--- src/rtl/mio_bus_responder_pkg.sv ---
// Shared region codes, FSM/request-kind encodings and defaults for the MIO bus responder.
// No logic, no latency, no backpressure.
package mio_bus_responder_pkg;

   localparam int RAM_WAIT_DEF = 2;

   localparam logic [3:0] REG_RAM  = 4'h0;
   localparam logic [3:0] REG_GPIO = 4'hE;
   localparam logic [3:0] REG_CNT  = 4'hF;

   typedef enum logic [1:0] {
      IDLE = 2'd0,
      WAIT = 2'd1,
      RESP = 2'd2
   } state_t;

   typedef enum logic [1:0] {
      KIND_RD  = 2'd0,
      KIND_WR  = 2'd1,
      KIND_ERR = 2'd2
   } kind_t;

endpackage

--- src/rtl/mio_timer.sv ---
// Free-running wrapping up-counter; a load replaces the increment in the same cycle.
// Latency: load visible the cycle after ld_en; never stalls.
module mio_timer #(
   parameter int W = 32
) (
   input  logic         clk,
   input  logic         reset,
   input  logic         ld_en,
   input  logic [W-1:0] ld_val,
   output logic [W-1:0] cnt
);

   logic [W-1:0] cnt_q, cnt_d;

   assign cnt_d = ld_en ? ld_val : cnt_q + W'(1);

   always_ff @(posedge clk or posedge reset) begin
      if (reset) cnt_q <= '0;
      else       cnt_q <= cnt_d;
   end

   assign cnt = cnt_q;

endmodule

--- src/rtl/mio_bus_responder.sv ---
// MIO slave: decodes one request at a time to RAM/GPIO/counter and answers with a one-cycle mio_ready.
// Latency: peripherals and protocol errors N+1, RAM N+1+RAM_WAIT; the next request is accepted in the IDLE cycle after RESP.
module mio_bus_responder
   import mio_bus_responder_pkg::*;
#(
   parameter int RAM_AW   = 10,
   parameter int RAM_WAIT = RAM_WAIT_DEF
) (
   input  logic              clk,
   input  logic              reset,
   input  logic              mem_r,
   input  logic              mem_w,
   input  logic              cpu_mio,
   input  logic [31:0]       addr,
   input  logic [31:0]       wdata,
   output logic [31:0]       rdata,
   output logic              mio_ready,
   output logic [RAM_AW-1:0] ram_addr,
   output logic [31:0]       ram_din,
   output logic              ram_we,
   input  logic [31:0]       ram_dout,
   input  logic [15:0]       gpio_in,
   output logic [31:0]       gpio_out
);

   state_t            state_q, state_d;
   logic [3:0]        wait_q, wait_d;
   logic [31:0]       rdata_q, rdata_d;
   logic [31:0]       gpio_q;
   logic [RAM_AW-1:0] ram_wa_q;
   logic [31:0]       wdata_q;
   kind_t             kind_q;
   logic [3:0]        region_q;

   logic              req;
   logic              accept;
   kind_t             kind_in;
   kind_t             sel_kind;
   logic [3:0]        sel_region;
   logic              wr_en;
   logic              gpio_ld;
   logic              cnt_ld;
   logic [31:0]       cnt;
   logic              unused_addr;

   assign req         = cpu_mio & (mem_r | mem_w);
   assign accept      = (state_q == IDLE) && req;
   assign kind_in     = (mem_r & mem_w) ? KIND_ERR : (mem_w ? KIND_WR : KIND_RD);
   assign unused_addr = ^{addr[27:RAM_AW+2], addr[1:0]};

   always_ff @(posedge clk or posedge reset) begin
      if (reset) state_q <= IDLE;
      else       state_q <= state_d;
   end

   // Only clean RAM requests pay wait states; a rd+wr error completes like a peripheral.
   always_comb begin
      state_d = state_q;
      wait_d  = wait_q;
      case (state_q)
         IDLE: begin
            if (req) begin
               if (addr[31:28] == REG_RAM && kind_in != KIND_ERR) begin
                  state_d = WAIT;
                  wait_d  = 4'(RAM_WAIT - 1);
               end else begin
                  state_d = RESP;
               end
            end
         end
         WAIT: begin
            if (wait_q == 4'd0) state_d = RESP;
            else                wait_d  = wait_q - 4'd1;
         end
         RESP:    state_d = IDLE;
         default: state_d = IDLE;
      endcase
   end

   always_comb begin
      mio_ready = 1'b0;
      wr_en     = 1'b0;
      if (state_q == RESP) begin
         mio_ready = 1'b1;
         wr_en     = (kind_q == KIND_WR);
      end
      ram_we   = wr_en && (region_q == REG_RAM);
      gpio_ld  = wr_en && (region_q == REG_GPIO);
      cnt_ld   = wr_en && (region_q == REG_CNT);
      // Present the incoming address while idle so a synchronous RAM has data by the end of the first WAIT cycle.
      ram_addr = (state_q == IDLE) ? addr[RAM_AW+1:2] : ram_wa_q;
   end

   always_comb begin
      rdata_d    = rdata_q;
      sel_kind   = (state_q == IDLE) ? kind_in : kind_q;
      sel_region = (state_q == IDLE) ? addr[31:28] : region_q;
      if (state_d == RESP && state_q != RESP) begin
         if (sel_kind == KIND_RD) begin
            case (sel_region)
               REG_RAM:  rdata_d = ram_dout;
               REG_GPIO: rdata_d = {16'h0, gpio_in};
               REG_CNT:  rdata_d = cnt;
               default:  rdata_d = '0;
            endcase
         end else if (sel_kind == KIND_ERR) begin
            rdata_d = '0;
         end
      end
   end

   always_ff @(posedge clk or posedge reset) begin
      if (reset) begin
         wait_q   <= '0;
         rdata_q  <= '0;
         gpio_q   <= '0;
         ram_wa_q <= '0;
         wdata_q  <= '0;
         kind_q   <= KIND_RD;
         region_q <= '0;
      end else begin
         wait_q  <= wait_d;
         rdata_q <= rdata_d;
         if (gpio_ld) gpio_q <= wdata_q;
         if (accept) begin
            ram_wa_q <= addr[RAM_AW+1:2];
            wdata_q  <= wdata;
            kind_q   <= kind_in;
            region_q <= addr[31:28];
         end
      end
   end

   mio_timer #(.W(32)) u_timer (
      .clk    (clk),
      .reset  (reset),
      .ld_en  (cnt_ld),
      .ld_val (wdata_q),
      .cnt    (cnt)
   );

   assign rdata    = rdata_q;
   assign ram_din  = wdata_q;
   // The GPIO write is visible on the pins already during RESP.
   assign gpio_out = gpio_ld ? wdata_q : gpio_q;

endmodule

--- config.mk ---
export PLATFORM = asap7
export DESIGN_NAME = mio_bus_responder
export DESIGN_NICKNAME = d
export VERILOG_FILES = /design/src/rtl/mio_bus_responder_pkg.sv /design/src/rtl/mio_timer.sv /design/src/rtl/mio_bus_responder.sv
export SDC_FILE = /design/constraint.sdc
export NUM_CORES = 1
export LEC_CHECK = 0
export BUFFER_PORTS_ARGS = -buffer_cell BUFx2_ASAP7_75t_R
export CORE_ASPECT_RATIO = 1.4
export CORE_MARGIN = 1.5
export CORE_UTILIZATION = 30
export CORNER = TC
export DETAILED_ROUTE_END_ITERATION = 12
export PLACE_DENSITY = 0.63
export SETUP_SLACK_MARGIN = 40.0
export SLEW_MARGIN = 20
export SYNTH_ARGS = -nofsm -noshare
export SYNTH_HDL_FRONTEND = slang
export SYNTH_HIERARCHICAL = 1
export SYNTH_MINIMUM_KEEP_SIZE = 0
export SYNTH_SLANG_ARGS = --single-unit
export TNS_END_PERCENT = 20
--- constraint.sdc ---
# times in ps, capacitances in fF
create_clock -name clk -period 495 [get_ports clk]
set_input_delay 99 -clock clk [delete_from_list [all_inputs] [get_ports clk]]
set_output_delay 99 -clock clk [all_outputs]
set_load 0.5 [all_outputs]
==> impl_metrics.sql <==
INSERT INTO impl_metrics (metric_group, metric, value, unit) VALUES
('synthesis', 'synth.most_common_cell', 'DFFASRHQNx1', ''),
('timing', 'finalHoldViolations', '0', ''),
('cells_and_area', 'layout.nets', '1218', ''),
('setup_path', 'setup.worst_path.end_class', 'output pin', ''),
('power', 'internal-power', '0.9827', 'mW'),
('clock_tree', 'tritoncts', 'built', ''),
('power', 'power_switching', '0.4617', 'mW'),
('timing', 'fin_worst_skew', '9.264', 'ps'),
('clock_tree', 'h-tree-depth', '4', ''),
('power', 'power.share.switching', '31.96', '%'),
('die', 'ios', '225', ''),
('die', 'die_area', '499.8', 'µm²'),
('timing', 'setup_viol_count_final', '0', ''),
('global_route', 'grt_util_all_layers', '7.028', '%'),
('clock_tree', 'root_buffer', 'BUFx8', ''),
('setup_path', 'critical_setup_path_kind', 'flip-flop to output pin', ''),
('die', 'fp.dieH', '25.86', 'µm'),
('detailed_routing', 'drtAntennaViolNets', '0', ''),
('power', 'leakagePower', '105.5', 'nW'),
('outcome', 'status', 'finished, final reports clean', ''),
('die', 'initial_utilization', '30.27', '%'),
('setup_path', 'crit_path_max_incr_delay', '65', 'ps'),
('power', 'total_power', '1.444', 'mW'),
('detailed_routing', 'drc', '0', ''),
('timing', 'timing_worst_slew_pin_value', '146.4', 'ps'),
('clock_tree', 'clkTransAtPathRegs', '14', 'ps'),
('timing', 'fin_ws', '50.03', 'ps'),
('global_route', 'pin_count_of_the_biggest_net_entering_global_routing', '62', ''),
('die', 'placeableCoreArea', '369.9', 'µm²'),
('setup_path', 'timing.critical_path.from_type', 'flip-flop', ''),
('setup_path', 'worst-r2r-setup-slack', '101', 'ps'),
('placed_design', 'dp_worst_setup_slack', '81.28', 'ps'),
('power', 'power-per-cell-area', '9880', 'nW/µm²'),
('detailed_routing', 'drt-initial-drc-count', '210', ''),
('setup_path', 'regToRegEndpoint', 'u_timer/cnt[31]', ''),
('setup_path', 'timing.critical_path.slowest_stage_cell', 'DFFASRHQNx1', ''),
('synthesis', 'synth.top_cells.by_count', 'DFFASRHQNx1 (150), OA21x2 (111), INVx1 (109)', ''),
('synthesis', 'yosysUniqueCellTypes', '38', ''),
('min_path', 'worst_hold_path_type', 'input pin to async pin', ''),
('synthesis', 'synth_largest_type_area_fraction', '50.78', '%'),
('setup_path', 'rr_worst_depth', '5', ''),
('power', 'vdd_drop_max', '3.653', 'mV'),
('synthesis', 'synth-seq-cells', '150', ''),
('global_route', 'global_route_total_overflow', '0', ''),
('cells_and_area', 'final.fill_count', '1854', ''),
('setup_path', 'critical_path_peak_fanout', '8', ''),
('setup_path', 'worst_path_most_repeated_cell', 'BUFx6f', ''),
('synthesis', 'dominantRegCellSynth', 'DFFASRHQNx1', ''),
('clock_tree', 'clk-insertion-delay-late', '82', 'ps'),
('timing', 'post-route-period-util', '89.89', '%'),
('cells_and_area', 'fraction_of_final_layout_cells_sized_beyond_drive_strength_1', '41.20', '%'),
('timing', 'drv_slew', '0', ''),
('synthesis', 'netlist_area', '112.0', 'µm²'),
('die', 'die-width', '19.33', 'µm'),
('placed_design', 'port_buffers', '206', ''),
('detailed_routing', 'routed-via-count', '8419', ''),
('synthesis', 'postSynthCellCount', '746', ''),
('placed_design', 'hpwlAfterDp', '2258', 'µm'),
('power', 'p_clk_share', '30.0', '%'),
('detailed_routing', 'route.final.wire_length', '2980', 'µm'),
('timing', 'max_freq', '2247', 'MHz'),
('cells_and_area', 'layout.cell_area.non_filler', '146.2', 'µm²'),
('timing', 'rsz_0062_raised_after_global_routing', 'no', ''),
('timing', 'tns', '0', 'ps'),
('global_route', 'grt_pass1_vias', '7594', ''),
('synthesis', 'yosys-top-cells-area', 'DFFASRHQNx1 (51%), OA21x2 (10%), NAND2x1 (5.4%)', ''),
('clock_tree', 'tritoncts_num_sinks', '150', ''),
('clock_tree', 'cts-buffers-inserted', '17', ''),
('placed_design', 'gp_routability_congestion', '0.5524', ''),
('flow_run', 'timing.max_cap.violations', '0', ''),
('timing', 'final_period_minus_worst_setup_slack', '445.0', 'ps');
[how the worst max path moves through the flow]
| stage | cells past startpoint | start | slack (ps) | end |
|---|---|---|---|---|
| after floorplan | 1 | reset | 80 | gpio_q[0] |
| after global placement | 6 | state_q[0] | 84 | gpio_out[19] |
| after detailed placement | 6 | state_q[0] | 81 | gpio_out[15] |
| after CTS | 7 | kind_q[0] | 36 | gpio_out[23] |
| after global routing | 8 | state_q[1] | 39 | gpio_out[25] |
| final | 8 | state_q[1] | 50 | gpio_out[6] |
[registers in the layout (all words and copies together) (netlist names)]
signal and cells:
gpio_q 32, kind_q 2, ram_din 32, ram_wa_q 10
rdata 32, region_q 4, state_q 2, u_timer/cnt 32
wait_q 4
[per-stage QoR]
stage / std cells / utilization (%)
floorplan: 894 / -
detailed placement: 1234 / 36.80
finish: 1282 / 39.53
global route: 1282 / 39.53
CTS: 1267 / 38.88
global placement: 1234 / 36.80
[logic make-up (layout without fill, tap and decap cells)]
group | after synthesis | count (layout) | synth area share (%)
XOR/XNOR | 9 | 9 | 1.328
buffers and inverters | 156 | 375 | 7.513
AO/OA/AOI/OAI | 263 | 263 | 26.15
flip-flops | 150 | 150 | 50.78
AND/OR/NAND/NOR | 166 | 167 | 14.15
other | 2 | 150 | 0.07813
[worst max-delay path: cells and delay by family, from the launching register on]
family	cells	cell delay, ps
simple gates	3	79
compound gates	1	25
flops	1	65
buf+inv	4	92
[layer usage]
layer  GRT usage, %  part of all wire (%)  routed length, µm
M2            15.27                    38               1125
M3            13.29                    47               1386
M4            3.138                   9.9                296
M5            3.004                   5.7                171
M6                0                     0                  0
M7                0                     0                  0
[final cells by class]
cell class              count  area [µm²]  area share (%)
clock inverters            12       1.560           1.067
repair buffers            234       18.63           12.74
inverters                 109       4.811           3.291
multi-input cells         439       47.05           32.18
clock buffers              20       5.832           3.989
well taps                 168       4.899           3.351
flip-flops and latches    150       56.86           38.89
tie cells                 150       6.561           4.487
[what timing repair did]
| item | CTS | global route |
|---|---|---|
| setup buffers | 1 | 8 |
| cloned | 0 | 5 |
| setup endpoints to repair | 27 | 27 |
| resized for setup | 2 | 12 |
| pin swaps | 0 | 2 |
[power by group through the flow]
stage	Clock (mW)	Combinational [mW]	Sequential (mW)
after floorplan	0	0.326	0.545
after global placement	0	0.454	0.555
after detailed placement	0	0.457	0.557
after CTS	0.440	0.460	0.551
after global routing	0.453	0.488	0.559
final	0.434	0.459	0.552
[layout by cell type (no fill, tap or decap), types with 5 or more instances in the layout]
cell type,n
AND2x2,18
AO22x1,24
OR2x2,10
DFFASRHQNx1,150
XNOR2x2,5
OA21x2,111
AO22x2,31
TIEHIx1,150
BUFx2,206
AO221x1,16
AO21x1,62
INVx1,107
OR5x1,6
OA211x2,5
OR3x1,12
BUFx3,18
AND3x1,12
AOI211x1,5
INVx3,5
BUFx6f,6
BUFx16f,18
OAI21x1,6
NAND2x1,69
OR4x1,19
(Power assumes the default switching activity.)
